## src/rtl/syn_global_pkg.sv

```systemverilog
// Shared types and constants for the local-bus fabric: FSM state encoding,
// local register offsets and the error/unmapped read pattern.
package syn_global_pkg;

  typedef enum logic [1:0] {
    LB_FAB_IDLE = 2'd0,
    LB_FAB_WAIT = 2'd1,
    LB_FAB_RESP = 2'd2
  } lb_fab_state_t;

  localparam int LB_FAB_SRST_OFF   = 0;
  localparam int LB_FAB_TOCNT_OFF  = 1;
  localparam int LB_FAB_STATUS_OFF = 2;

  // Wide enough for any DATA_W in use; callers slice the low DATA_W bits.
  localparam logic [1023:0] LB_FAB_ERR_DATA = '1;

endpackage

```

## src/rtl/syn_lb_srst_gen.sv

```systemverilog
// Per-slave soft-reset stretcher: a trigger starts (or restarts) a pulse of
// RST_PULSE_W cycles; the output is held high while the fabric is in reset.
module syn_lb_srst_gen #(
  parameter int RST_PULSE_W = 4
) (
  input  logic clk_ir,
  input  logic rst_sync,
  input  logic trig,
  output logic srst
);

  localparam int CNT_W = (RST_PULSE_W > 1) ? $clog2(RST_PULSE_W) : 1;

  logic [CNT_W-1:0] cnt;

  // cnt holds the number of pulse cycles still to come after the current one
  always_ff @(posedge clk_ir) begin
    if (rst_sync) begin
      srst <= 1'b1;
      cnt  <= '0;
    end else if (trig) begin
      srst <= 1'b1;
      cnt  <= CNT_W'(RST_PULSE_W - 1);
    end else if (cnt != '0) begin
      cnt  <= cnt - CNT_W'(1);
    end else begin
      srst <= 1'b0;
    end
  end

endmodule

```

## src/rtl/syn_lb_fabric.sv

```systemverilog
// Local-bus address-decode fabric: one master port fanned out to NUM_SLAVES
// slaves by block code, one outstanding transaction, registered responses.
// Optional slave timeout and TO_CNT register: SYN_LB_FABRIC_TIMEOUT_EN.
module syn_lb_fabric
  import syn_global_pkg::*;
#(
  parameter int NUM_SLAVES  = 4,
  parameter int DATA_W      = 32,
  parameter int ADDR_W      = 12,
  parameter int CODE_W      = 4,
  parameter int TIMEOUT_CYC = 255,
  parameter int RST_PULSE_W = 4
) (
  input  logic                         clk_ir,
  input  logic                         rst_sync,
  input  logic                         m_rd_en,
  input  logic                         m_wr_en,
  input  logic [ADDR_W-1:0]            m_addr,
  input  logic [DATA_W-1:0]            m_wr_data,
  output logic                         m_wr_valid,
  output logic                         m_rd_valid,
  output logic [DATA_W-1:0]            m_rd_data,
  output logic [NUM_SLAVES-1:0]        s_rd_en,
  output logic [NUM_SLAVES-1:0]        s_wr_en,
  output logic [ADDR_W-CODE_W-1:0]     s_addr,
  output logic [DATA_W-1:0]            s_wr_data,
  input  logic [NUM_SLAVES-1:0]        s_wr_valid,
  input  logic [NUM_SLAVES-1:0]        s_rd_valid,
  input  logic [NUM_SLAVES*DATA_W-1:0] s_rd_data,
  output logic [NUM_SLAVES-1:0]        srst_o
);

  localparam int LOC_W = ADDR_W - CODE_W;
  localparam int SEL_W = (NUM_SLAVES > 1) ? $clog2(NUM_SLAVES) : 1;

  lb_fab_state_t state, state_nxt;

  logic [CODE_W-1:0]     code;
  logic [LOC_W-1:0]      loc;
  logic                  req, is_slave, is_local, launch;
  logic [NUM_SLAVES-1:0] code_onehot, sel_onehot;
  logic [SEL_W-1:0]      sel;
  logic                  sel_wr;
  logic                  hit_valid, timeout;
  logic [15:0]           to_rd;
  logic [1:0]            status;
  logic [DATA_W-1:0]     loc_rd;

  logic                  rsp_rd, rsp_wr;
  logic [DATA_W-1:0]     rsp_data;
  logic [NUM_SLAVES-1:0] stb_rd, stb_wr, srst_trig;
  logic                  drop_set, spur_set;
  logic [1:0]            st_clr;

  assign code        = m_addr[ADDR_W-1 -: CODE_W];
  assign loc         = m_addr[LOC_W-1:0];
  assign req         = m_rd_en | m_wr_en;
  assign is_slave    = int'(code) < NUM_SLAVES;
  assign is_local    = code == {CODE_W{1'b1}};
  assign launch      = (state == LB_FAB_IDLE) && req && is_slave;
  assign code_onehot = NUM_SLAVES'(1) << code;
  assign sel_onehot  = NUM_SLAVES'(1) << sel;
  // Only the valid matching the outstanding direction completes the transaction
  assign hit_valid   = sel_wr ? s_wr_valid[sel] : s_rd_valid[sel];

`ifdef SYN_LB_FABRIC_TIMEOUT_EN
  localparam int TMR_W = $clog2(TIMEOUT_CYC + 1);

  logic [TMR_W-1:0] tmr;
  logic [15:0]      to_cnt;
  logic             to_clr;

  assign timeout = (state == LB_FAB_WAIT) && !hit_valid && (tmr == TMR_W'(TIMEOUT_CYC - 1));
  assign to_clr  = (state == LB_FAB_IDLE) && m_wr_en && is_local && (loc == LOC_W'(LB_FAB_TOCNT_OFF));
  assign to_rd   = to_cnt;

  always_ff @(posedge clk_ir) begin
    if (rst_sync || state != LB_FAB_WAIT) tmr <= '0;
    else                                  tmr <= tmr + TMR_W'(1);
  end

  always_ff @(posedge clk_ir) begin
    if (rst_sync || to_clr)                 to_cnt <= '0;
    else if (timeout && to_cnt != 16'hFFFF) to_cnt <= to_cnt + 16'd1;
  end
`else
  assign timeout = 1'b0;
  assign to_rd   = 16'h0;
`endif

  always_comb begin
    loc_rd = '0;
    if (loc == LOC_W'(LB_FAB_TOCNT_OFF))  loc_rd = {{(DATA_W-16){1'b0}}, to_rd};
    if (loc == LOC_W'(LB_FAB_STATUS_OFF)) loc_rd = {{(DATA_W-2){1'b0}}, status};
  end

  always_ff @(posedge clk_ir) begin
    if (rst_sync) state <= LB_FAB_IDLE;
    else          state <= state_nxt;
  end

  always_comb begin
    state_nxt = state;
    case (state)
      LB_FAB_IDLE: if (req) state_nxt = is_slave ? LB_FAB_WAIT : LB_FAB_RESP;
      LB_FAB_WAIT: if (hit_valid || timeout) state_nxt = LB_FAB_RESP;
      LB_FAB_RESP: state_nxt = LB_FAB_IDLE;
      default:     state_nxt = LB_FAB_IDLE;
    endcase
  end

  // Next values of every registered output and sticky flag
  always_comb begin
    rsp_rd    = 1'b0;
    rsp_wr    = 1'b0;
    rsp_data  = '0;
    stb_rd    = '0;
    stb_wr    = '0;
    srst_trig = '0;
    drop_set  = 1'b0;
    spur_set  = 1'b0;
    st_clr    = '0;
    case (state)
      LB_FAB_IDLE: begin
        if (req) begin
          if (is_slave) begin
            stb_wr = m_wr_en ? code_onehot : '0;
            stb_rd = m_wr_en ? '0 : code_onehot;
          end else if (is_local) begin
            rsp_wr   = m_wr_en;
            rsp_rd   = ~m_wr_en;
            rsp_data = loc_rd;
            if (m_wr_en && loc == LOC_W'(LB_FAB_SRST_OFF))   srst_trig = m_wr_data[NUM_SLAVES-1:0];
            if (m_wr_en && loc == LOC_W'(LB_FAB_STATUS_OFF)) st_clr    = m_wr_data[1:0];
          end else begin
            rsp_wr   = m_wr_en;
            rsp_rd   = ~m_wr_en;
            rsp_data = LB_FAB_ERR_DATA[DATA_W-1:0];
          end
        end
      end
      LB_FAB_WAIT: begin
        drop_set = req;
        spur_set = |((s_rd_valid | s_wr_valid) & ~sel_onehot);
        if (hit_valid) begin
          rsp_wr   = sel_wr;
          rsp_rd   = ~sel_wr;
          rsp_data = s_rd_data[sel*DATA_W +: DATA_W];
        end else if (timeout) begin
          rsp_wr   = sel_wr;
          rsp_rd   = ~sel_wr;
          rsp_data = LB_FAB_ERR_DATA[DATA_W-1:0];
        end
      end
      LB_FAB_RESP: drop_set = req;
      default: ;
    endcase
  end

  // Registered output stage
  always_ff @(posedge clk_ir) begin
    if (rst_sync) begin
      m_rd_valid <= 1'b0;
      m_wr_valid <= 1'b0;
      m_rd_data  <= '0;
      s_rd_en    <= '0;
      s_wr_en    <= '0;
      s_addr     <= '0;
      s_wr_data  <= '0;
      sel        <= '0;
      sel_wr     <= 1'b0;
      status     <= '0;
    end else begin
      m_rd_valid <= rsp_rd;
      m_wr_valid <= rsp_wr;
      if (rsp_rd) m_rd_data <= rsp_data;
      s_rd_en    <= stb_rd;
      s_wr_en    <= stb_wr;
      if (launch) begin
        s_addr    <= loc;
        s_wr_data <= m_wr_data;
        sel       <= code[SEL_W-1:0];
        sel_wr    <= m_wr_en;
      end
      status     <= (status & ~st_clr) | {spur_set, drop_set};
    end
  end

  for (genvar i = 0; i < NUM_SLAVES; i++) begin : g_srst
    syn_lb_srst_gen #(.RST_PULSE_W(RST_PULSE_W)) u_srst (
      .clk_ir  (clk_ir),
      .rst_sync(rst_sync),
      .trig    (srst_trig[i]),
      .srst    (srst_o[i])
    );
  end

endmodule

```

## config.mk

```make
export PLATFORM = asap7
export DESIGN_NAME = syn_lb_fabric
export DESIGN_NICKNAME = d
export VERILOG_FILES = /design/src/rtl/syn_global_pkg.sv /design/src/rtl/syn_lb_srst_gen.sv /design/src/rtl/syn_lb_fabric.sv
export SDC_FILE = /design/constraint.sdc
export NUM_CORES = 1
export LEC_CHECK = 0
export BUFFER_PORTS_ARGS = -buffer_cell BUFx2_ASAP7_75t_R
export CAP_MARGIN = 10
export CORE_UTILIZATION = 35
export CORNER = BC
export CTS_CLUSTER_SIZE = 40
export DETAILED_ROUTE_END_ITERATION = 6
export GPL_ROUTABILITY_DRIVEN = 1
export PLACE_DENSITY_LB_ADDON = 0.25
export SLEW_MARGIN = 10
export SYNTH_ARGS = -nofsm -noshare
export SYNTH_HDL_FRONTEND = slang
export SYNTH_SLANG_ARGS = --single-unit
export TNS_END_PERCENT = 50
```

## constraint.sdc

```tcl
# times in ps, capacitances in fF
create_clock -name clk_ir -period 230 [get_ports clk_ir]
set_clock_uncertainty 15 [all_clocks]
set_input_delay 23 -clock clk_ir [delete_from_list [all_inputs] [get_ports clk_ir]]
set_output_delay 23 -clock clk_ir [all_outputs]
set_load 3 [all_outputs]
```

==> summary.txt, run 1 <==
Floorplanning
  • Die height: ~18 um
  • Die W: 17.8 um
  • Row count: 58
  • Initial Utilization: a little over a third
  • Io pins: 270
  • Die area: about 320 um2
  • Core area: between 200 and 250 um2

Clock tree
  • H-tree depth: 3
  • Clock Pin Slew Worst Setup and Hold Paths: around 24 ps
  • Clock root cell: BUFx4
  • CTS buffer count: 9
  • Clock sink count: 101
  • CTS max path bufs: 2
  • CTS tree: built
  • Skew-Pair Late Insertion Delay: between 50 and 60 ps

Synthesis
  • Xor/xnor share of the synthesized area: less than 1%
  • Main combinational cell family by area after synthesis: compound AO/OA/AOI/OAI gates
  • Post-Syn Instances: 746
  • Post-synthesis compound-gate area fraction: roughly a third
  • Yosys synthesis warning count: 1
  • Fraction of the mapped netlist area in adder cells: 0%
  • Simple-gate portion of the synthesized area: between 10% and 20%
  • FF+latch count, synth: 101
  • Post-synthesis cell type count: 29
  • Syn Nets: 930
  • Mean post-synth cell area: about 0.12 um2
  • Cell Area, Synth: 86.9 um2
  • Sequential area share after synthesis: between 30 and 40%

Timing
  • Max Fclk: 4390 MHz
  • Worst setup margin: 2.11 ps
  • Tmin final: roughly 230 ps
  • Endpoints failing hold: 0
  • Rel. slew slack: a little over two thirds
  • Endpoints failing setup: 0
  • Fin. max-slew vios: 0
  • Worst-Margin Slew: 94.9 ps
  • Hold Slack: between 3 and 4 ps
  • Fin crit share: between 90% and 100%

GRT
  • Global route overflow: 0
  • Grt M2 use: roughly a fifth
  • First-pass GRT wire length: about 3.7 mm
  • Total Routing Usage GR: 9.01%
  • M3 usage in global routing: between 10% and 20%
  • Top Usage Layer GRT: M2
  • M4 Usage GRT: slightly below 6%
  • Pin count of the biggest net entering global routing: 80
  • Vias in the first global route: roughly 7600

Pwr
  • Part of the power in registers: a little over two fifths
  • Leak pwr: between 70 and 80 nW
  • Switching pwr: approximately 0.00056 W
  • Tot Pwr: 0.00179 W
  • Sw frac: a little under a third
  • Clock power frac: 25.6%
  • P_int: 0.00123 W
  • Pwr Density: around 15000 nW/um2
  • Peak VDD IR: around 6.3 mV
  • Combinational share of power: about a third

Worst hold path
  • Worst Hold Class: input port to flip-flop
  • Hold path startpoint: m_addr[8]

Worst setup path
  • CP startpoint kind: flip-flop
  • Crit path capture type: flip-flop
  • Worst Path Required: roughly 250 ps
  • CP Class: flip-flop to flip-flop
  • Reg-to-Reg Start: sel[1]$_SDFFE_PP0P_
  • Worst Setup SP: sel[1]$_SDFFE_PP0P_
  • Max FO, Critical Path: roughly 50
  • Critical path data arrival time: around 250 ps

Place
  • PortBufs: 269
  • Hpwl dp: 1.75 mm
  • GP Congestion: 0.551
  • Pre-CTS setup slack: between 10 and 15 ps

Layout
  • Layout area overhead: 38.3%
  • Share of cells above drive strength 1: 51.7%
  • Antenna cells: 0
  • Fillers: approximately 1400
  • Final net count: approximately 1300

Outcome
  • Status: finished, final reports clean

Routing
  • 1st-iter DRT viols: approximately 150
  • Final WL: around 2.4 mm
  • DRC viols: 0
  • Post-route ant nets: 0
  • WL/cell: 1.95 um
  • First-pass detailed-route iteration total: 3
  • Vias/cell: between 6 and 7
  • Via count: roughly 8000

Run
  • Max cap viols: 0
cell usage after synthesis:
cell type,instances,share of area (%)
NAND2x1,75,7.5
OA211x2,109,15
OAI21x1,2,0.27
NOR2x1,7,0.70
AO21x1,82,8.3
OR2x2,5,0.50
NAND3x1,4,0.74
AND3x4,1,0.23
AO22x2,1,0.17
OR3x1,36,3.6
AND2x2,8,0.80
XOR2x2,1,0.18
AND5x1,4,0.54
BUFx6f,7,1.2
OR5x1,2,0.27
AND3x1,6,0.60
AOI211x1,2,0.40
DFFHQNx1,101,34
BUFx2,56,4.7
BUFx3,5,0.50
AOI21x1,10,1.3
AOI221x1,32,7.5
NOR2x2,1,0.17
AND4x1,5,0.59
OA21x2,7,0.82
OR4x1,9,1.1
AOI22x1,2,0.34
INVx1,165,8.3
AND2x4,1,0.17
cell families after synthesis:
kind of cell	Yosys count
compound gates	247
simple gates	164
xor+xnor	1
buf+inv	233
flops	101
state kept, by name, summed over array words and instances (netlist names):
name,cells
m_rd_data,32
s_wr_data,32
g_srst.u_srst.cnt,8
s_addr,8
g_srst.u_srst.srst,4
s_rd_en,4
s_wr_en,4
sel,2
state,2
status,2
m_rd_valid,1
m_wr_valid,1
sel_wr,1
cells in the final DEF (no fill, tap or decap), types with 3 or more instances in the layout:
master | synthesis | routed
AOI221x1 | 32 | 32
BUFx2 | 56 | 402
AOI21x1 | 10 | 10
AND2x2 | 8 | 8
AND3x1 | 6 | 6
AO21x1 | 82 | 82
INVx1 | 165 | 164
NAND3x1 | 4 | 4
NAND2x1 | 75 | 75
AND5x1 | 4 | 4
BUFx12 | 0 | 3
OR2x2 | 5 | 5
OR3x1 | 36 | 36
BUFx3 | 5 | 14
OR4x1 | 9 | 9
BUFx4 | 0 | 9
NOR2x1 | 7 | 7
OA21x2 | 7 | 7
BUFx6f | 7 | 11
DFFHQNx1 | 101 | 100
OA211x2 | 109 | 109
AND4x1 | 5 | 5
final cells by class:
class | instances | area (um2) | area share [%]
timing repair buffer | 429 | 32.9 | 27.4
clock inverter | 4 | 0.904 | 0.752
sequential | 101 | 29.5 | 24.5
multi-input combinational | 412 | 44.7 | 37.2
clock buffer | 12 | 1.62 | 1.35
inverter | 165 | 7.23 | 6.01
tap | 116 | 3.38 | 2.81
worst max-delay path: stages (launching register included):
cell and delay, ps:
DFFHQNx3 56, BUFx6f 17, BUFx6f 23, NAND2x1 9, OA211x2 27, OR3x1 21
AO21x1 17, AOI221x1 11
stage by stage:
| stage | utilization, % | instance area (um2) | cells | setup TNS, ps |
|---|---|---|---|---|
| after floorplan | - | 86.9 | 746 | 0 |
| after global placement | 43.7 | 107 | 1087 | 0 |
| after detailed placement | 43.7 | 107 | 1087 | 0 |
| after CTS | 48.6 | 120 | 1235 | 0 |
| after global routing | 48.9 | 120 | 1239 | -2.66 |
| final | 48.9 | 120 | 1239 | 0 |
power groups by stage:
stage	Combinational [W]	Clock (W)	Sequential, W
after global routing	0.000601	0.000483	0.000757
after detailed placement	0.000516	0	0.000780
after CTS	0.000569	0.000465	0.000754
after floorplan	0.000366	0	0.000776
final	0.000573	0.000458	0.000754
after global placement	0.000515	0	0.000781
timing repair:
item	4_1_cts	5_1_grt
resized for setup	0	1
endpoints found under the hold margin	66	1
setup buffers	0	2
hold buffers	132	1
endpoints found under the setup margin	0	17
per-layer routing:
metal  routed length (um)  vias to the layer above
M1                      -                     3270
M2                    888                     4075
M3                   1020                      527
M4                    345                      160
M5                    167                        0
M6                      0                        0
M7                      0                        -
worst paths after layout:
path,to,slack (ps),cells past startpoint
max reg2reg,m_rd_data[20]$_SDFFE_PP0P_,2,7
min,s_rd_en[3]$_SDFF_PP0_,3,4
max,m_rd_data[20]$_SDFFE_PP0P_,2,7
min reg2reg,m_rd_data[12]$_SDFFE_PP0P_,28,1
Power figures use the tool's default switching activity.
==> run 2, diff against run 1 <==
- ABC_CLOCK_PERIOD_IN_PS: not set -> 230
- CORE_UTILIZATION: 35 -> 48
==> summary.txt, run 2 (synthesis gave the netlist of run 1 again) <==
Outcome
  • Status: finished, final reports clean (unchanged)

Floorplanning
  • Die height: 15.5 um (was 17.8 um)
  • Io pins: 270 (unchanged)
  • Die W: 15.5 um (was 17.8 um)
  • Row count: 49 (was 58)
  • Core area: 177 um2 (was 246 um2)
  • Die area: 239 um2 (was 315 um2)
  • Initial Utilization: 49.1% (was 35.3%)

GRT
  • Vias in the first global route: 7713 (was 7577)
  • Global route overflow: 0 (unchanged)
  • First-pass GRT wire length: 3.67 mm (was 3.72 mm)
  • Total Routing Usage GR: 11.6% (was 9.01%)
  • Pin count of the biggest net entering global routing: 73 (was 80)

Layout
  • Most frequent cells in the layout: 392 x BUFx2, 165 x INVx1, 109 x OA211x2 (was 402 x BUFx2, 164 x INVx1, 109 x OA211x2)
  • Commonest non-fill, non-tap cell in the layout: BUFx2 (unchanged)
  • Share of cells above drive strength 1: 51.2% (was 51.7%)
  • Layout area overhead: 36.1% (was 38.3%)
  • Antenna cells: 0 (unchanged)
  • Final net count: 1292 (was 1302)
  • Top Registers: m_rd_data x32, s_wr_data x32 (unchanged)

Clock tree
  • Clock sink count: 101 (unchanged)
  • Clock root cell: BUFx4 (unchanged)
  • H-tree depth: 3 (unchanged)
  • CTS tree: built (unchanged)
  • Skew-Pair Late Insertion Delay: 49 ps (was 51 ps)
  • CTS buffer count: 9 (unchanged)
  • Clock Pin Slew Worst Setup and Hold Paths: 23 ps (was 24 ps)
  • CTS max path bufs: 2 (unchanged)

Worst setup path
  • Crit path capture type: flip-flop (unchanged)
  • Worst Reg-to-Reg Cells: 6 (was 7)
  • Reg-to-Reg Start: sel[1]$_SDFFE_PP0P_ (unchanged)
  • FF-to-FF setup slack: 5 ps (was 2 ps)
  • CP startpoint kind: flip-flop (unchanged)
  • Max FO, Critical Path: 21 (was 51)
  • Worst Setup SP: sel[1]$_SDFFE_PP0P_ (unchanged)
  • Worst Path Required: 252 ps (was 253 ps)
  • Worst setup path end: m_rd_data[3]$_SDFFE_PP0P_ (was m_rd_data[20]$_SDFFE_PP0P_)
  • CP Class: flip-flop to flip-flop (unchanged)
  • Critical path data arrival time: 247 ps (was 251 ps)
  • Critical R2R Capture: m_rd_data[3]$_SDFFE_PP0P_ (was m_rd_data[20]$_SDFFE_PP0P_)

Timing
  • Endpoints failing hold: 0 (unchanged)
  • Endpoints failing setup: 0 (unchanged)
  • Setup TNS Final: 0 ps (unchanged)
  • Max Fclk: 4450 MHz (was 4390 MHz)
  • Tmin final: 225 ps (was 228 ps)
  • RSZ-0062 raised after global routing: no
  • Rel. slew slack: 71.1% (was 70.3%)
  • Fin crit share: 97.7% (was 99.1%)
  • Fin. max-slew vios: 0 (unchanged)
  • Worst-Margin Slew: 92.3 ps (was 94.9 ps)

Routing
  • First-pass detailed-route iteration total: 4 (was 3)
  • 1st-iter DRT viols: 248 (was 151)
  • WL/cell: 1.94 um (was 1.95 um)
  • DRC viols: 0 (unchanged)
  • Final WL: 2.36 mm (was 2.42 mm)
  • Post-route ant nets: 0 (unchanged)
  • Via count: 8216 (was 8032)
  • Vias/cell: 6.78 (was 6.48)

Pwr
  • Peak VDD IR: 5.20 mV (was 6.31 mV)
  • Pwr Density: 14800 nW/um2 (about the same)
  • Leak pwr: 72.7 nW (was 73.7 nW)
  • Tot Pwr: 0.00175 W (was 0.00179 W)

Run
  • Max cap viols: 0 (unchanged)

Place
  • PortBufs: 269 (unchanged)
  • Hpwl dp: 1.64 mm (was 1.75 mm)
  • GP Congestion: 0.576 (was 0.551)

Worst hold path
  • Worst Hold Class: input port to flip-flop (unchanged)
[run 2: cell types whose count changed in the layout (fill, tap and decap cells not counted), sizes merged]
cell	before	now
CKINVDC	2	0
INV	167	168
BUF	441	432
[run 2: power breakdown]
group          total, W  switching, W  internal, W
Combinational  0.000570      0.000278     0.000292
Clock          0.000429      0.000240     0.000189
Sequential     0.000755     0.0000278     0.000727
[run 2: worst min-delay path by stage]
stage,startpoint,endpoint,slack [ps],depth (start not counted)
finish,m_addr[0],s_addr[0]$_SDFFE_PP0P_,2,4
global route,m_wr_data[24],s_wr_data[24]$_SDFFE_PP0P_,0.5,4
CTS,m_wr_data[29],s_wr_data[29]$_SDFFE_PP0P_,0.005,4
detailed placement,m_rd_data[4]$_SDFFE_PP0P_,m_rd_data[4]$_SDFFE_PP0P_,27,1
global placement,m_rd_data[18]$_SDFFE_PP0P_,m_rd_data[18]$_SDFFE_PP0P_,27,1
floorplan,m_addr[9],s_wr_en[2]$_SDFF_PP0_,8,1
[run 2: cell type report]
| class | count | area (um2) |
|---|---|---|
| fillers | 935 | 58.8 |
| flip-flops and latches | 101 | 29.5 |
| multi-input cells | 412 | 44.7 |
| inverters | 165 | 7.22 |
| repair buffers | 419 | 32.1 |
| clock inverters | 3 | 0.292 |
| clock buffers | 13 | 1.66 |
| well taps | 98 | 2.86 |
[run 2: metrics by stage]
stage	instance area (um2)	util [%]	cells	hold WS, ps	worst slack, ps
detailed placement	107	60.5	1071	26.7	15.5
floorplan	86.9	-	746	8.13	28.1
finish	118	66.8	1211	2.23	5.38
global placement	107	60.5	1071	27.4	18.6
CTS	118	66.5	1207	0.00523	12.1
global route	118	66.8	1211	0.550	2.35
[run 2: layer usage]
layer | global-route usage, % | vias to the layer above | routed length, um
M1 | - | 3250 | -
M2 | 24.2 | 4162 | 798
M3 | 21.5 | 626 | 1050
M4 | 5.38 | 178 | 315
M5 | 6.13 | 0 | 194
M6 | 0 | 0 | 0
M7 | 0 | - | 0
[run 2: worst max-delay path, cell delays in order, from the launching register on]
cell and delay (ps):
DFFHQNx3 59, INVx1 23, AO21x1 25, AO22x2 26
OA21x2 22, BUFx6f 20, AOI221x1 15
[run 2: repair_timing]
item,CTS,global route
hold endpoints to repair,87,2
setup buffers,0,1
hold buffers,120,2
setup endpoints to repair,0,3
gates resized for setup,0,0
==> run 3, diff against run 2 <==
- CORE_UTILIZATION: 48 -> 51
==> summary.txt, run 3 (synthesis gave the netlist of run 1 again) <==
Timing
  • Rel. slew slack: 71.2% (was 71.1%)
  • Endpoints failing setup: 0 (unchanged)
  • RSZ-0062 raised after global routing: no (unchanged)
  • Max Fclk: 4460 MHz (was 4450 MHz)
  • Endpoints failing hold: 0 (unchanged)
  • Fin crit share: 97.4% (was 97.7%)
  • Worst-Margin Slew: 92.2 ps (was 92.3 ps)
  • Fin. max-slew vios: 0 (unchanged)
  • Tmin final: 224 ps (was 225 ps)
  • Setup TNS Final: 0 ps (unchanged)

Clock tree
  • CTS max path bufs: 2 (unchanged)
  • Skew-Pair Late Insertion Delay: 51 ps (was 49 ps)
  • Clock sink count: 101 (unchanged)
  • Clock Pin Slew Worst Setup and Hold Paths: 24 ps (was 23 ps)
  • H-tree depth: 3 (unchanged)
  • CTS tree: built (unchanged)
  • CTS buffer count: 9 (unchanged)
  • Clock root cell: BUFx4 (unchanged)

Worst setup path
  • Reg-to-Reg Start: sel[1]$_SDFFE_PP0P_ (unchanged)
  • Worst Setup SP: sel[1]$_SDFFE_PP0P_ (unchanged)
  • Critical R2R Capture: m_rd_data[10]$_SDFFE_PP0P_ (was m_rd_data[3]$_SDFFE_PP0P_)
  • Delay-heaviest family, CP: flip-flops (was compound AO/OA/AOI/OAI gates)
  • Most used cell, CP: BUFx6f
  • Worst setup path end: m_rd_data[10]$_SDFFE_PP0P_ (was m_rd_data[3]$_SDFFE_PP0P_)
  • CP startpoint kind: flip-flop (unchanged)
  • Critical path's slowest cell: DFFHQNx3 (unchanged)
  • FF-to-FF setup slack: 6 ps (was 5 ps)
  • Max FO, Critical Path: 44 (was 21)
  • CP Class: flip-flop to flip-flop (unchanged)
  • Worst Path Buf+Inv: 2 (unchanged)
  • Worst Path Required: 253 ps (was 252 ps)
  • Crit path capture type: flip-flop (unchanged)
  • Worst path depth: 7 (was 6)
  • Cells along the critical path: BUFx6f -> BUFx6f -> NAND2x1 -> OA211x2 -> OR3x1 -> AO21x1 -> AOI221x1 (was INVx1 -> AO21x1 -> AO22x2 -> OA21x2 -> BUFx6f -> AOI221x1)
  • Worst Reg-to-Reg Cells: 7 (was 6)
  • Critical path data arrival time: 247 ps (about the same)
  • Max incr delay on CP: 57 ps (was 59 ps)

Routing
  • Final WL: 2.30 mm (was 2.36 mm)
  • WL/cell: 1.88 um (was 1.94 um)
  • First-pass detailed-route iteration total: 4 (unchanged)
  • Via count: 8075 (was 8216)
  • Vias/cell: 6.61 (was 6.78)
  • DRC viols: 0 (unchanged)
  • 1st-iter DRT viols: 221 (was 248)
  • Post-route ant nets: 0 (unchanged)

Pwr
  • Part of the power in registers: 42.4% (was 43.0%)
  • Combinational share of power: 32.0% (was 32.5%)
  • Leak pwr: 72.4 nW (was 72.7 nW)
  • Switching pwr: 0.000572 W (was 0.000546 W)
  • Pwr Density: 14900 nW/um2 (was 14800 nW/um2)
  • P_int: 0.00121 W (about the same)
  • Peak VDD IR: 4.52 mV (was 5.20 mV)
  • Sw frac: 32.1% (was 31.1%)
  • Clock power frac: 25.6% (was 24.4%)

Floorplanning
  • Die height: 15.1 um (was 15.5 um)
  • Core area: 169 um2 (was 177 um2)
  • Die area: 227 um2 (was 239 um2)
  • Die W: 15.1 um (was 15.5 um)
  • Row count: 48 (was 49)
  • Initial Utilization: 51.5% (was 49.1%)
  • Io pins: 270 (unchanged)

GRT
  • Grt M2 use: 24.9% (was 24.2%)
  • Pin count of the biggest net entering global routing: 55 (was 73)
  • Total Routing Usage GR: 12.1% (was 11.6%)
  • M3 usage in global routing: 22.5% (was 21.5%)
  • Top Usage Layer GRT: M2 (unchanged)
  • Vias in the first global route: 7656 (was 7713)
  • First-pass GRT wire length: 3.62 mm (was 3.67 mm)
  • M4 Usage GRT: 6.35% (was 5.38%)
  • Global route overflow: 0 (unchanged)

Layout
  • Layout area overhead: 37.2% (was 36.1%)
  • Util after Layout: 70.7% (was 66.8%)
  • Share of cells above drive strength 1: 51.8% (was 51.2%)
  • Most frequent cells in the layout: 402 x BUFx2, 165 x INVx1, 109 x OA211x2 (was 392 x BUFx2, 165 x INVx1, 109 x OA211x2)
  • Fillers: 892 (was 935)
  • Final net count: 1305 (was 1292)
  • Antenna cells: 0 (unchanged)
  • Sequential Area: 29.5 um2 (unchanged)
  • Commonest non-fill, non-tap cell in the layout: BUFx2 (unchanged)
  • Top Registers: m_rd_data x32, s_wr_data x32 (unchanged)
  • Multi-input gate area: 44.7 um2 (unchanged)

Place
  • PortBufs: 269 (unchanged)
  • GP Congestion: 0.568 (was 0.576)
  • Hpwl dp: 1.59 mm (was 1.64 mm)

Outcome
  • Status: finished, final reports clean (unchanged)

Worst hold path
  • Worst Hold Class: input port to flip-flop (unchanged)
  • Hold Path Cell Cnt: 4 (unchanged)

Run
  • Max cap viols: 0 (unchanged)
## run 3: cell types whose count changed in the layout (fill, tap and decap cells not counted), sizes merged
cell / change
CKINVDC: +2
BUF: +11
## run 3: worst min path at each step
stage | start | to | slack [ps]
2_1_floorplan | m_addr[9] | s_wr_en[2]$_SDFF_PP0_ | 8
3_3_place_gp | m_rd_data[25]$_SDFFE_PP0P_ | m_rd_data[25]$_SDFFE_PP0P_ | 27
3_5_place_dp | m_rd_data[9]$_SDFFE_PP0P_ | m_rd_data[9]$_SDFFE_PP0P_ | 27
4_1_cts | m_addr[8] | s_rd_en[3]$_SDFF_PP0_ | 0.04
5_1_grt | m_addr[8] | s_rd_en[3]$_SDFF_PP0_ | 0.2
6_report | m_rd_en | status[0]$_SDFF_PP0_ | 2
## run 3: through the flow
stage	hold WS (ps)	power [W]	instances	area [um2]	setup slack, ps
detailed placement	26.9	0.00129	1068	107	7.98
floorplan	8.13	0.00114	746	86.9	28.1
global placement	27.4	0.00129	1068	107	10.5
global route	0.179	0.00183	1222	119	0.313
finish	2.10	0.00178	1222	119	5.88
CTS	0.0421	0.00177	1217	119	1.99
## run 3: area by class of cell
class | instances | share of cell area, %
repair buffers | 432 | 27.3
clock inverters | 5 | 0.917
inverters | 165 | 6.05
clock buffers | 11 | 1.23
flip-flops and latches | 101 | 24.7
multi-input cells | 412 | 37.5
well taps | 96 | 2.35
## run 3: power groups by stage
stage	logic (W)	registers, W	clock network (W)
4_1_cts	0.000561	0.000755	0.000459
2_1_floorplan	0.000366	0.000776	0
3_5_place_dp	0.000508	0.000780	0
6_report	0.000570	0.000755	0.000456
3_3_place_gp	0.000506	0.000781	0
5_1_grt	0.000594	0.000758	0.000479
## run 3: layer usage
layer | vias to the layer above | wire length [um]
M7 | - | 0
M6 | 0 | 0
M5 | 2 | 176
M4 | 154 | 332
M3 | 582 | 1020
M2 | 4061 | 764
M1 | 3276 | -
## run 3: what timing repair did
item	4_1_cts	5_1_grt
setup buffers	0	5
resized for setup	0	0
hold endpoints to repair	74	0
hold buffers	133	0
setup endpoints to repair	0	23
## run 3: tightest hold or removal path, cell delays in order
cell    delay [ps]
BUFx2           11
BUFx2           15
OA21x2          17
OA21x2          15
